[src/rtl/wbm_spi_host.sv]
// -----------------------------------------------------------------------------
// wbm_spi_host
//
// SPI master (mode 0) for the far end of the SPI-to-Wishbone bridge byte
// protocol. One parallel read/write request is accepted at a time. The
// request is sent as a command byte, an address byte and (for writes) four
// data bytes. The block then polls with 0x00 bytes until the bridge answers
// 0x01 (ACK). For reads, four data bytes are then collected, LSB byte first.
// Exactly one response is returned for every accepted request.
//
// Parameters
//   CLK_DIV   wb_clk_i cycles per SCK half-period (>=2)
//   MAX_POLL  non-ACK poll bytes tolerated before timing out (1..255)
//   CS_GAP    wb_clk_i cycles CSN stays high between transactions (>=1)
//
// Ports
//   wb_clk_i   system clock, sole clock domain
//   wb_rst_i   asynchronous active-high reset
//   req_*      request channel; accepted on req_valid && req_ready
//   rsp_valid  one-cycle response pulse; rsp_dat/rsp_err held until next pulse
//   spi_*      SPI mode 0 master pins (SCK idle low, CSN active low)
// -----------------------------------------------------------------------------
module wbm_spi_host #(
    parameter int CLK_DIV  = 4,
    parameter int MAX_POLL = 255,
    parameter int CS_GAP   = 4
) (
    input  logic        wb_clk_i,
    input  logic        wb_rst_i,
    input  logic        req_valid,
    output logic        req_ready,
    input  logic        req_we,
    input  logic [3:0]  req_sel,
    input  logic [7:0]  req_adr,
    input  logic [31:0] req_dat,
    output logic        rsp_valid,
    output logic [31:0] rsp_dat,
    output logic        rsp_err,
    output logic        spi_sck,
    output logic        spi_csn,
    output logic        spi_sdo,
    input  logic        spi_sdi
);

    // One counter serves the SCK half-period, the CS setup/hold and the gap.
    localparam int CNT_MAX = (CLK_DIV > CS_GAP) ? CLK_DIV : CS_GAP;
    localparam int CNT_W   = $clog2(CNT_MAX + 1);

    localparam logic [CNT_W-1:0] DIV_LAST  = CNT_W'(CLK_DIV - 1);
    localparam logic [CNT_W-1:0] GAP_LAST  = CNT_W'(CS_GAP - 1);
    localparam logic [7:0]       POLL_LAST = 8'(MAX_POLL - 1);
    localparam logic [7:0]       POLL_SAT  = 8'(MAX_POLL);

    typedef enum logic [3:0] {
        S_IDLE,
        S_ILLEGAL,
        S_CS_SETUP,
        S_CMD,
        S_ADDR,
        S_WDATA0,
        S_WDATA1,
        S_WDATA2,
        S_WDATA3,
        S_POLL,
        S_RDATA0,
        S_RDATA1,
        S_RDATA2,
        S_RDATA3,
        S_CS_HOLD,
        S_GAP
    } state_t;

    state_t           state;
    state_t           nxt_state;
    logic [7:0]       nxt_byte;
    logic [CNT_W-1:0] cnt;
    logic [2:0]       bit_cnt;
    logic [7:0]       tx_sr;
    logic [7:0]       rx_sr;
    logic [7:0]       poll_cnt;
    logic             timeout;
    logic             in_byte;
    logic             byte_done;
    logic             byte_ack;

    // Request fields latched at acceptance, and the assembled read word.
    logic             we_q;
    logic [3:0]       sel_q;
    logic [7:0]       adr_q;
    logic [31:0]      dat_q;
    logic [31:0]      rdata;
    logic [7:0]       cmd_byte;

    // Poll counter never wraps: it sticks at MAX_POLL.
    function automatic logic [7:0] sat_inc(input logic [7:0] v);
        if (v >= POLL_SAT) begin
            return v;
        end
        return v + 8'd1;
    endfunction

    assign req_ready = (state == S_IDLE);
    assign cmd_byte  = {we_q, 3'b000, sel_q};
    assign byte_ack  = (rx_sr == 8'h01);
    assign in_byte   = state inside {S_CMD, S_ADDR, S_WDATA0, S_WDATA1, S_WDATA2,
                                     S_WDATA3, S_POLL, S_RDATA0, S_RDATA1,
                                     S_RDATA2, S_RDATA3};
    // A byte ends on the falling SCK edge of its eighth bit.
    assign byte_done = in_byte && spi_sck && (cnt == DIV_LAST) && (bit_cnt == 3'd7);

    // Successor state and next byte to shift out when the current byte ends.
    always_comb begin
        nxt_state = state;
        nxt_byte  = 8'h00;
        case (state)
            S_CMD: begin
                nxt_state = S_ADDR;
                nxt_byte  = adr_q;
            end
            S_ADDR: begin
                if (we_q) begin
                    nxt_state = S_WDATA0;
                    nxt_byte  = dat_q[31:24];
                end else begin
                    nxt_state = S_POLL;
                end
            end
            S_WDATA0: begin
                nxt_state = S_WDATA1;
                nxt_byte  = dat_q[23:16];
            end
            S_WDATA1: begin
                nxt_state = S_WDATA2;
                nxt_byte  = dat_q[15:8];
            end
            S_WDATA2: begin
                nxt_state = S_WDATA3;
                nxt_byte  = dat_q[7:0];
            end
            S_WDATA3: nxt_state = S_POLL;
            S_POLL: begin
                if (byte_ack) begin
                    nxt_state = we_q ? S_CS_HOLD : S_RDATA0;
                end else if (poll_cnt >= POLL_LAST) begin
                    nxt_state = S_CS_HOLD;
                end else begin
                    nxt_state = S_POLL;
                end
            end
            S_RDATA0: nxt_state = S_RDATA1;
            S_RDATA1: nxt_state = S_RDATA2;
            S_RDATA2: nxt_state = S_RDATA3;
            S_RDATA3: nxt_state = S_CS_HOLD;
            default:  nxt_state = state;
        endcase
    end

    // Data-only registers; every read that completes without timeout writes
    // all four bytes of rdata before it is used.
    always_ff @(posedge wb_clk_i) begin
        if (req_valid && req_ready) begin
            we_q  <= req_we;
            sel_q <= req_sel;
            adr_q <= req_adr;
            dat_q <= req_dat;
        end
        if (byte_done) begin
            case (state)
                S_RDATA0: rdata[7:0]   <= rx_sr;
                S_RDATA1: rdata[15:8]  <= rx_sr;
                S_RDATA2: rdata[23:16] <= rx_sr;
                S_RDATA3: rdata[31:24] <= rx_sr;
                default:  ;
            endcase
        end
    end

    always_ff @(posedge wb_clk_i or posedge wb_rst_i) begin
        if (wb_rst_i) begin
            state     <= S_IDLE;
            spi_csn   <= 1'b1;
            spi_sck   <= 1'b0;
            spi_sdo   <= 1'b0;
            rsp_valid <= 1'b0;
            rsp_err   <= 1'b0;
            rsp_dat   <= 32'h0;
            cnt       <= '0;
            bit_cnt   <= 3'd0;
            tx_sr     <= 8'h00;
            rx_sr     <= 8'h00;
            poll_cnt  <= 8'h00;
            timeout   <= 1'b0;
        end else begin
            rsp_valid <= 1'b0;
            case (state)
                S_IDLE: begin
                    if (req_valid) begin
                        timeout <= 1'b0;
                        cnt     <= '0;
                        // Read with no byte selects encodes as 0x00, which
                        // the bridge ignores: answer locally with an error.
                        if (!req_we && (req_sel == 4'h0)) begin
                            state <= S_ILLEGAL;
                        end else begin
                            state   <= S_CS_SETUP;
                            spi_csn <= 1'b0;
                        end
                    end
                end
                S_ILLEGAL: begin
                    rsp_valid <= 1'b1;
                    rsp_err   <= 1'b1;
                    rsp_dat   <= 32'h0;
                    state     <= S_IDLE;
                end
                S_CS_SETUP: begin
                    if (cnt == DIV_LAST) begin
                        cnt     <= '0;
                        bit_cnt <= 3'd0;
                        tx_sr   <= cmd_byte;
                        spi_sdo <= cmd_byte[7];
                        state   <= S_CMD;
                    end else begin
                        cnt <= cnt + 1'b1;
                    end
                end
                S_CS_HOLD: begin
                    if (cnt == DIV_LAST) begin
                        cnt     <= '0;
                        spi_csn <= 1'b1;
                        state   <= S_GAP;
                    end else begin
                        cnt <= cnt + 1'b1;
                    end
                end
                S_GAP: begin
                    if (cnt == GAP_LAST) begin
                        cnt       <= '0;
                        state     <= S_IDLE;
                        rsp_valid <= 1'b1;
                        rsp_err   <= timeout;
                        rsp_dat   <= (!we_q && !timeout) ? rdata : 32'h0;
                    end else begin
                        cnt <= cnt + 1'b1;
                    end
                end
                default: begin
                    // Byte engine: SDO changes on the falling edge (or at byte
                    // load), SDI is captured on the rising edge.
                    if (cnt != DIV_LAST) begin
                        cnt <= cnt + 1'b1;
                    end else begin
                        cnt <= '0;
                        if (!spi_sck) begin
                            spi_sck <= 1'b1;
                            rx_sr   <= {rx_sr[6:0], spi_sdi};
                        end else begin
                            spi_sck <= 1'b0;
                            if (bit_cnt != 3'd7) begin
                                bit_cnt <= bit_cnt + 3'd1;
                                tx_sr   <= {tx_sr[6:0], 1'b0};
                                spi_sdo <= tx_sr[6];
                            end else begin
                                bit_cnt <= 3'd0;
                                state   <= nxt_state;
                                if (nxt_state == S_CS_HOLD) begin
                                    tx_sr   <= 8'h00;
                                    spi_sdo <= 1'b0;
                                end else begin
                                    tx_sr   <= nxt_byte;
                                    spi_sdo <= nxt_byte[7];
                                end
                                if (state == S_POLL) begin
                                    if (!byte_ack) begin
                                        poll_cnt <= sat_inc(poll_cnt);
                                        if (poll_cnt >= POLL_LAST) begin
                                            timeout <= 1'b1;
                                        end
                                    end
                                end else if (nxt_state == S_POLL) begin
                                    poll_cnt <= 8'h00;
                                end
                            end
                        end
                    end
                end
            endcase
        end
    end

endmodule

[config.mk]
export PLATFORM = asap7
export DESIGN_NAME = wbm_spi_host
export DESIGN_NICKNAME = d
export VERILOG_FILES = /design/src/rtl/wbm_spi_host.sv
export SDC_FILE = /design/constraint.sdc
export NUM_CORES = 1
export LEC_CHECK = 0
export ABC_CLOCK_PERIOD_IN_PS = 320
export BUFFER_PORTS_ARGS = -buffer_cell BUFx2_ASAP7_75t_R
export CAP_MARGIN = 20
export CORE_ASPECT_RATIO = 2
export CORE_MARGIN = 1
export CORE_UTILIZATION = 50
export CORNER = BC
export DETAILED_ROUTE_END_ITERATION = 8
export GPL_ROUTABILITY_DRIVEN = 0
export PLACE_DENSITY = 0.81
export SLEW_MARGIN = 20
export SYNTH_ARGS = -nofsm -noshare
export SYNTH_HDL_FRONTEND = slang
export SYNTH_SLANG_ARGS = --single-unit
[constraint.sdc]
# times in ps, capacitances in fF
create_clock -name wb_clk_i -period 320 [get_ports wb_clk_i]
set_input_delay 64 -clock wb_clk_i [delete_from_list [all_inputs] [get_ports wb_clk_i]]
set_output_delay 64 -clock wb_clk_i [all_outputs]
set_load 3 [all_outputs]
==> impl_metrics.env, run 1 <==
export IMPL_first_pass_iters=4
export IMPL_critical_path_arrival_ps=230
export IMPL_drive_gt1_share_pct=29.4
export IMPL_grt_max_degree=48
export IMPL_finalCritPeriodShare_pct=92.0
export IMPL_ys_seq_area_share_pct=49.3
export IMPL_cap_viol_max_count=0
export IMPL_wl_m4_um=143
export IMPL_clk_latency_ps=64
export IMPL_dpl_cell_count=948
export IMPL_period_needed_ps=294
export IMPL_postSynthCellCount=674
export IMPL_cts_inserted_buffers=17
export IMPL_worst_pin_slew_ps=126
export IMPL_grt_usage_pct=8.83
export IMPL_fill_cells=1014
export IMPL_hold_violations=0
export IMPL_ys_warn_count=1
export IMPL_wl_m3_um=1070
export IMPL_coreArea_um2=196
export IMPL_finClkSkew_ps=4.53
export IMPL_cts_tree="built"
export IMPL_worstPathRequired_ps=256
export IMPL_drc=0
export IMPL_holdBufCountCts=0
export IMPL_wl_per_cell_um=1.89
export IMPL_slew_violations=0
export IMPL_root_buffer="BUFx4"
export IMPL_fmax_mhz=3400
export IMPL_status="completed"
export IMPL_viasPerCell=6.62
export IMPL_whs_ps=12.2
export IMPL_drt_iter0_drc=122
export IMPL_final_common_cell="BUFx2"
export IMPL_num_nets_final=870
export IMPL_relSlewSlack_pct=60.7
export IMPL_ctsLongestPathBuffers=2
export IMPL_drt_m2_wl_um=578
export IMPL_clkTransAtPathRegs_ps=13
export IMPL_start_util_pct=51.1
export IMPL_ir_worst_vdd_v=0.00857
export IMPL_critical_path_class="reg2out"
export IMPL_dieWidth_um=12.0
export IMPL_ant_nets=0
export IMPL_avgSynthCellArea_um2=0.149
export IMPL_crit_path_end_kind="primary output"
export IMPL_min_path_type="in2reg"
export IMPL_syn_to_final_growth_pct=16.8
export IMPL_hpwl_um=1430
export IMPL_pin_count=87
export IMPL_synth_seq_cells=148
export IMPL_diodes=0
export IMPL_layout_common_cells="BUFx2 (86), DFFHQNx1 (77), DFFASRHQNx1 (71), TIEHIx1 (71), AO21x1 (68)"
export IMPL_die_area_um2=264
export IMPL_rsz0062_at_grt="false"
export IMPL_syn_area_um2=100
export IMPL_p_per_area_nw_per_um2=25900
export IMPL_routed_wl_um=1850
export IMPL_core_rowCount=73
export IMPL_synth_flop_cell="DFFHQNx1"
export IMPL_synth_cell_types=41
export IMPL_die_y_um=22.0
export IMPL_gr_total_overflow=0
export IMPL_cts_sinks=148
export IMPL_ctsResizeCount=0
export IMPL_setup_violations=0
export IMPL_async_flop_share_pct=48.0
export IMPL_postCtsSetupBuffers=0
export IMPL_portBuffers=86
export IMPL_grt_pass1_vias=6237
export IMPL_worstSetupStartpointType="flip-flop"
export IMPL_fin_setup_tns_ps=0
export IMPL_vias=6486
export IMPL_htree_num_levels=4
export IMPL_p_leak_uw=0.0630
export IMPL_grt_pass1_wl_um=3020
export IMPL_final_cells=980
export IMPL_crit_path_max_fanout=14
-- worst paths after layout --
check                                 start  slack (ps)  depth (start not counted)           to
worst max register to register     state[2]          46                          6     rdata[8]
max in group asynchronous          wb_rst_i         230                          3   rsp_dat[3]
worst min register to register     rdata[8]          34                          1   rsp_dat[8]
worst min-delay path            req_dat[28]          12                          2    dat_q[28]
min in group asynchronous          wb_rst_i          13                          2  poll_cnt[3]
worst max-delay path               state[2]          26                          4    req_ready
-- worst max-delay path, cell delays in order, from the launching register on --
cell and delay, ps:
DFFASRHQNx1 76, AND3x1 36, NAND2x1 21, INVx2 13
BUFx2 20
-- layer usage --
| metal | share of wire, % | vias up | GRT usage [%] |
|---|---|---|---|
| M2 | 31 | 3558 | 15.4 |
| M1 | - | 2570 | - |
| M4 | 7.7 | 50 | 3.20 |
| M3 | 58 | 308 | 21.1 |
| M6 | 0 | 0 | 0 |
| M7 | 0 | - | 0 |
| M5 | 3.1 | 0 | 2.86 |
-- cells in the mapped netlist, drive strengths merged, types with 22 or more instances --
cell type	count	share of area [%]
NAND2	33	2.9
OA21	32	3.3
AND3	22	1.9
DFFASRHQN	71	27
AOI21	36	4.2
DFFHQN	77	22
BUF	42	3.9
AO21	68	5.9
AND2	33	2.9
INV	62	2.8
NOR2	57	5.0
OAI22	40	5.8
OR3	22	2.0
-- where the power goes --
| group | total [µW] | internal [µW] | switching [µW] |
|---|---|---|---|
| Sequential | 1260 | 1030 | 230 |
| Clock | 676 | 357 | 319 |
| Combinational | 1090 | 513 | 576 |
-- metrics by stage --
step	cell area [µm²]	worst slack [ps]	total power [µW]	util, %
finish	117	25.6	3020	59.7
detailed placement	111	43.8	2370	56.9
global placement	111	45.8	2350	56.9
CTS	117	25.2	3030	59.7
global route	117	16.1	3110	59.7
floorplan	103	69.0	2210	-
-- cell families (layout without fill, tap and decap cells) --
family / after synthesis / count (layout) / share of synthesized area [%]
AOI/OAI and AO/OA: 211 / 211 / 23.9
DFF: 148 / 148 / 49.3
and+or+nand+nor: 208 / 208 / 19.6
xor gates and xnor gates: 2 / 2 / 0.320
buffers and inverters: 104 / 194 / 6.76
other: 1 / 71 / 0.0437
-- registers in the layout, summed over array words and instances (netlist names), 3 cells and up --
register and cells:
adr_q 8, bit_cnt 3, cnt 3, dat_q 32, poll_cnt 8, rdata 32
rsp_dat 32, rx_sr 8, sel_q 4, state 4, tx_sr 7
-- area by class of cell --
type,instances,area [µm²],area share [%]
Sequential cell,148,49.4,42.2
Multi-Input combinational cell,421,44.0,37.6
Timing Repair Buffer,100,7.84,6.71
Inverter,62,2.83,2.42
Tap cell,146,4.26,3.64
Clock inverter,13,1.82,1.56
Tie cell,71,3.11,2.66
Clock buffer,19,3.72,3.18
Power figures use the tool's default switching activity.
==> run 2, diff against run 1 <==
--- a/config.mk
+++ b/config.mk
@@ -5,16 +5,19 @@
 export SDC_FILE = /design/constraint.sdc
 export NUM_CORES = 1
 export LEC_CHECK = 0
+export ABC_AREA = 1
 export ABC_CLOCK_PERIOD_IN_PS = 320
 export BUFFER_PORTS_ARGS = -buffer_cell BUFx2_ASAP7_75t_R
 export CAP_MARGIN = 20
+export CELL_PAD_IN_SITES_DETAIL_PLACEMENT = 1
+export CELL_PAD_IN_SITES_GLOBAL_PLACEMENT = 1
 export CORE_ASPECT_RATIO = 2
 export CORE_MARGIN = 1
-export CORE_UTILIZATION = 50
+export CORE_UTILIZATION = 47
 export CORNER = BC
 export DETAILED_ROUTE_END_ITERATION = 8
 export GPL_ROUTABILITY_DRIVEN = 0
-export PLACE_DENSITY = 0.81
+export PLACE_DENSITY = 0.91
 export SLEW_MARGIN = 20
 export SYNTH_ARGS = -nofsm -noshare
 export SYNTH_HDL_FRONTEND = slang
==> impl_metrics.env, run 2 <==
export IMPL_drive_gt1_share_pct=22.8
export IMPL_pin_count=87
export IMPL_drc=0
export IMPL_grt_max_degree=35
export IMPL_wl_per_cell_um=2.03
export IMPL_reg2reg_depth=9
export IMPL_slew_violations=0
export IMPL_wl_m3_um=1400
export IMPL_cts_sinks=148
export IMPL_combPwrFrac_pct=3.0
export IMPL_viasPerCell=6.22
export IMPL_crit_path_end_kind="primary output"
export IMPL_top_regs="dat_q (32), rdata (32), rsp_dat (32)"
export IMPL_dieWidth_um=12.7
export IMPL_grt_pass1_wl_um=3650
export IMPL_r2r_start="state[1]"
export IMPL_ctsResizeCount=0
export IMPL_clkPwrFrac_pct=53.0
export IMPL_postCtsSetupBuffers=0
export IMPL_grt_pass1_vias=7187
export IMPL_yosys_top_cells_area="DFFASRHQNx1 (25%), DFFHQNx1 (21%), AO21x1 (11%)"
export IMPL_intPower_uw=925
export IMPL_diodes=0
export IMPL_avgSynthCellArea_um2=0.132
export IMPL_wl_m4_um=141
export IMPL_drt_iter0_drc=151
export IMPL_status="completed"
export IMPL_fin_setup_tns_ps=0
export IMPL_min_delay_start="req_dat[9]"
export IMPL_p_leak_uw=0.0725
export IMPL_clkTransAtPathRegs_ps=14
export IMPL_hpwl_um=1810
export IMPL_coreArea_um2=224
export IMPL_hold_violations=0
export IMPL_yosysTopAreaCellShare_pct=25.1
export IMPL_portBuffers=86
export IMPL_synth_seq_cells=148
export IMPL_setup_violations=0
export IMPL_ys_warn_count=1
export IMPL_crit_path_max_fanout=8
export IMPL_power_switching_uw=349
export IMPL_start_util_pct=47.8
export IMPL_async_flop_share_pct=48.0
export IMPL_min_path_type="in2reg"
export IMPL_setup_ws_ps=45.6
export IMPL_p_per_area_nw_per_um2=10200
export IMPL_yosysMostFrequentCell="AO21x1"
export IMPL_die_y_um=23.3
export IMPL_worstPathRequired_ps=256
export IMPL_die_area_um2=296
export IMPL_ys_seq_area_share_pct=46.1
export IMPL_num_nets_final=1010
export IMPL_drt_m2_wl_um=689
export IMPL_vias=7026
export IMPL_worst_pin_slew_ps=92.5
export IMPL_root_buffer="BUFx4"
export IMPL_final_common_cell="AO21x1"
export IMPL_holdPathStages=2
export IMPL_gr_total_overflow=0
export IMPL_cts_tree="built"
export IMPL_htree_num_levels=4
export IMPL_yosys_area_top_type="DFFASRHQNx1"
export IMPL_critical_path_class="reg2out"
export IMPL_cts_inserted_buffers=17
export IMPL_clk_latency_ps=64
export IMPL_syn_to_final_growth_pct=16.8
export IMPL_worstSetupStartpointType="flip-flop"
export IMPL_ant_nets=0
export IMPL_ctsLongestPathBuffers=2
export IMPL_postSynthCellCount=811
export IMPL_synth_flop_cell="DFFHQNx1"
export IMPL_relSlewSlack_pct=71.1
export IMPL_fmax_mhz=3640
export IMPL_r2r_end="rsp_dat[27]"
export IMPL_p_seq_share_pct=44.0
export IMPL_cap_viol_max_count=0
export IMPL_rsz0062_at_grt="false"
export IMPL_syn_area_um2=107
export IMPL_period_needed_ps=274
export IMPL_layout_common_cells="AO21x1 (129), INVx1 (127), NOR2x1 (106)"
export IMPL_fill_cells=1619
export IMPL_grt_usage_pct=9.86
export IMPL_swShare_pct=27.4
export IMPL_core_rowCount=78
export IMPL_pre_cts_slack_ps=58.1
export IMPL_worstHoldEndpoint="dat_q[9]"
export IMPL_critical_path_arrival_ps=210
export IMPL_ir_worst_vdd_v=0.00664
export IMPL_reg2reg_slack_ps=49
export IMPL_crit_start="state[3]"
export IMPL_holdBufCountCts=0
export IMPL_routed_wl_um=2290
export IMPL_finalCritPeriodShare_pct=85.7
export IMPL_synth_cell_types=40
export IMPL_first_pass_iters=3
export IMPL_finClkSkew_ps=3.85
export IMPL_ys_top_cells_by_count="AO21x1 (129), INVx1 (128), NOR2x1 (106)"
[run 2: cell families after synthesis]
logic type / share of synthesized area (%)
flops: 46.1
xor+xnor: 0.150
compound gates: 19.0
other cells: 0.0408
simple gates: 25.5
buf+inv: 9.22
[run 2: worst max-delay path: stages, from the launching register on]
cell and delay [ps]:
DFFASRHQNx1 73, AND2x4 33, AND2x4 20, BUFx2 18
[run 2: worst max-delay path by stage]
stage	to	cells after the start
detailed placement	rsp_dat[3]	9
global placement	rsp_dat[26]	9
finish	req_ready	3
CTS	req_ready	3
global route	req_ready	3
floorplan	spi_csn	1
[run 2: per-stage QoR]
| step | instance area (µm²) | hold slack, ps | utilization, % | instances | total power, µW |
|---|---|---|---|---|---|
| 2_1_floorplan | 110 | 37.2 | - | 881 | 600 |
| 3_3_place_gp | 119 | 38.5 | 53.1 | 1098 | 616 |
| 3_5_place_dp | 119 | 38.6 | 53.1 | 1098 | 616 |
| 4_1_cts | 125 | 10.3 | 55.9 | 1130 | 1280 |
| 5_1_grt | 125 | 7.75 | 55.9 | 1130 | 1300 |
| 6_report | 125 | 12.1 | 55.9 | 1130 | 1270 |
[run 2: routing by layer]
layer  share of wire (%)  track usage, %
M2                    30            16.1
M3                    61            25.0
M4                   6.1            2.87
M5                   2.7            3.13
M6                     0               0
M7                     0               0
[run 2: area by class of cell]
cell class / count / area (µm²) / share of cell area (%)
tap: 156 / 4.55 / 3.64
multi-input combinational: 481 / 47.8 / 38.2
clock buffer: 19 / 3.67 / 2.94
inverter: 143 / 6.68 / 5.34
clock inverter: 13 / 2.41 / 1.92
sequential: 148 / 49.4 / 39.5
tie: 71 / 3.11 / 2.48
timing repair buffer: 99 / 7.52 / 6.01
[run 2: power by group through the flow]
stage	Combinational [µW]	Sequential [µW]	Clock (µW)
2_1_floorplan	24.1	576	0
3_3_place_gp	37.8	578	0
3_5_place_dp	38.2	578	0
4_1_cts	38.2	561	681
5_1_grt	40.9	560	703
6_report	38.4	561	675
==> run 3, diff against run 2 <==
--- a/config.mk
+++ b/config.mk
@@ -5,7 +5,6 @@
 export SDC_FILE = /design/constraint.sdc
 export NUM_CORES = 1
 export LEC_CHECK = 0
-export ABC_AREA = 1
 export ABC_CLOCK_PERIOD_IN_PS = 320
 export BUFFER_PORTS_ARGS = -buffer_cell BUFx2_ASAP7_75t_R
 export CAP_MARGIN = 20
@@ -13,11 +12,11 @@
 export CELL_PAD_IN_SITES_GLOBAL_PLACEMENT = 1
 export CORE_ASPECT_RATIO = 2
 export CORE_MARGIN = 1
-export CORE_UTILIZATION = 47
+export CORE_UTILIZATION = 48
 export CORNER = BC
 export DETAILED_ROUTE_END_ITERATION = 8
 export GPL_ROUTABILITY_DRIVEN = 0
-export PLACE_DENSITY = 0.91
+export PLACE_DENSITY = 0.92
 export SLEW_MARGIN = 20
 export SYNTH_ARGS = -nofsm -noshare
 export SYNTH_HDL_FRONTEND = slang
==> impl_metrics.env, run 3 (same netlist as run 1, synthesis figures left out) <==
export IMPL_cap_viol_max_count=0
export IMPL_cts_inserted_buffers=17
export IMPL_dieWidth_um=12.2
export IMPL_ctsLongestPathBuffers=2
export IMPL_finalCritPeriodShare_pct=88.5
export IMPL_hpwl_um=1580
export IMPL_coreArea_um2=206
export IMPL_drive_gt1_share_pct=29.6
export IMPL_combPwrFrac_pct=36.4
export IMPL_worst_pin_slew_ps=111
export IMPL_num_nets_final=873
export IMPL_cts_tree="built"
export IMPL_rsz0062_at_grt="false"
export IMPL_drc=0
export IMPL_cts_sinks=148
export IMPL_final_common_cell="BUFx2"
export IMPL_worstSetupStartpointType="flip-flop"
export IMPL_p_per_area_nw_per_um2=26000
export IMPL_portBuffers=86
export IMPL_htree_num_levels=4
export IMPL_p_leak_uw=0.0633
export IMPL_total_power_uw=3060
export IMPL_reg2reg_slack_ps=52
export IMPL_routed_wl_um=2090
export IMPL_critical_path_class="reg2out"
export IMPL_reg2reg_depth=7
export IMPL_viasPerCell=6.73
export IMPL_die_area_um2=274
export IMPL_syn_to_final_growth_pct=17.6
export IMPL_root_buffer="BUFx4"
export IMPL_setup_violations=0
export IMPL_relSlewSlack_pct=65.4
export IMPL_cp_endpoint="req_ready"
export IMPL_layout_common_cells="BUFx2 (87), DFFHQNx1 (77), DFFASRHQNx1 (71), TIEHIx1 (71), AO21x1 (68)"
export IMPL_fill_cells=1391
export IMPL_top_regs="dat_q (32), rdata (32), rsp_dat (32)"
export IMPL_first_pass_iters=4
export IMPL_start_util_pct=48.7
export IMPL_clk_latency_ps=63
export IMPL_ir_worst_vdd_v=0.00909
export IMPL_hold_violations=0
export IMPL_grt_pass1_vias=6603
export IMPL_ctsResizeCount=0
export IMPL_period_needed_ps=283
export IMPL_status="completed"
export IMPL_crit_path_end_kind="primary output"
export IMPL_grt_pass1_wl_um=3300
export IMPL_critical_path_arrival_ps=219
export IMPL_finClkSkew_ps=3.99
export IMPL_grt_max_degree=68
export IMPL_ant_nets=0
export IMPL_drt_iter0_drc=126
export IMPL_grt_usage_pct=9.46
export IMPL_die_y_um=22.4
export IMPL_min_path_type="in2async"
export IMPL_core_rowCount=75
export IMPL_p_seq_share_pct=40.9
export IMPL_worstPathRequired_ps=256
export IMPL_crit_start="state[1]"
export IMPL_wl_per_cell_um=2.12
export IMPL_clkPwrFrac_pct=22.7
export IMPL_crit_path_max_fanout=9
export IMPL_swShare_pct=37.2
export IMPL_fmax_mhz=3530
export IMPL_slew_violations=0
export IMPL_gr_total_overflow=0
export IMPL_clkTransAtPathRegs_ps=13
export IMPL_fin_setup_tns_ps=0
export IMPL_r2r_start="state[0]"
export IMPL_diodes=0
export IMPL_vias=6642
export IMPL_power_switching_uw=1140
export IMPL_intPower_uw=1920
export IMPL_pin_count=87
export IMPL_r2r_end="rdata[8]"
[run 3: cell types whose count changed in the layout (fill, tap and decap cells not counted), moves of 11 or more]
cell     change
OA21x2      +14
AND3x1      -32
OAI22x1     +36
NAND2x1     -16
AOI21x1     +19
AND2x2      +22
NOR2x1      -50
OAI21x1     -12
AO21x1      -61
OR4x1       +14
OR3x1       +18
INVx1       -70
OA211x2     +11
[run 3: worst max-delay path, cell delays in order, from the launching register on]
cell and delay [ps]:
DFFASRHQNx1 48, BUFx3 23, AND3x1 33, NAND2x1 18, INVx2 13, BUFx2 19
[run 3: layout make-up]
cell class              instances  area, µm²  area share, %
clock buffers                  20       3.95           3.36
clock inverters                12       2.13           1.81
inverters                      62       2.83           2.40
multi-input cells             421       44.0           37.3
flip-flops and latches        148       49.4           41.9
well taps                     150       4.37           3.71
tie cells                      71       3.11           2.64
repair buffers                103       8.03           6.82
[run 3: metal layers]
| metal | global-route usage, % | wire [µm] | vias to the layer above |
|---|---|---|---|
| M2 | 16.1 | 638 | 3736 |
| M6 | 0 | 0 | 0 |
| M5 | 2.74 | 61 | 0 |
| M3 | 23.0 | 1240 | 286 |
| M1 | - | - | 2576 |
| M7 | 0 | 0 | - |
| M4 | 3.51 | 148 | 44 |
[run 3: worst min path at each step]
stage,start,to,depth (start not counted)
after floorplan,rdata[0],rsp_dat[0],1
after global placement,rdata[20],rsp_dat[20],1
after detailed placement,rdata[25],rsp_dat[25],1
after CTS,wb_rst_i,poll_cnt[3],3
after global routing,req_adr[1],adr_q[1],2
final,wb_rst_i,poll_cnt[0],3
[run 3: what timing repair did]
item,CTS,global route
endpoints found under the hold margin,4,0
setup buffers,0,0
endpoints found under the setup margin,0,0
hold buffers,1,0
[run 3: power groups by stage]
stage	Sequential, µW	Combinational, µW	Clock, µW
finish	1250	1110	694
global route	1260	1160	722
global placement	1260	1100	0
floorplan	1220	998	0
CTS	1250	1120	701
detailed placement	1270	1110	0
[run 3: per-stage QoR]
step                      util (%)  std cells  hold slack, ps  area, µm²  setup slack, ps
final                         57.3        987            12.0        118             36.9
after global routing          57.3        987            9.13        118             26.3
after CTS                     57.3        987            8.38        118             33.8
after detailed placement      54.3        954            36.2        112             53.6
after global placement        54.3        954            36.5        112             56.2
after floorplan                  -        744            35.4        103             69.0
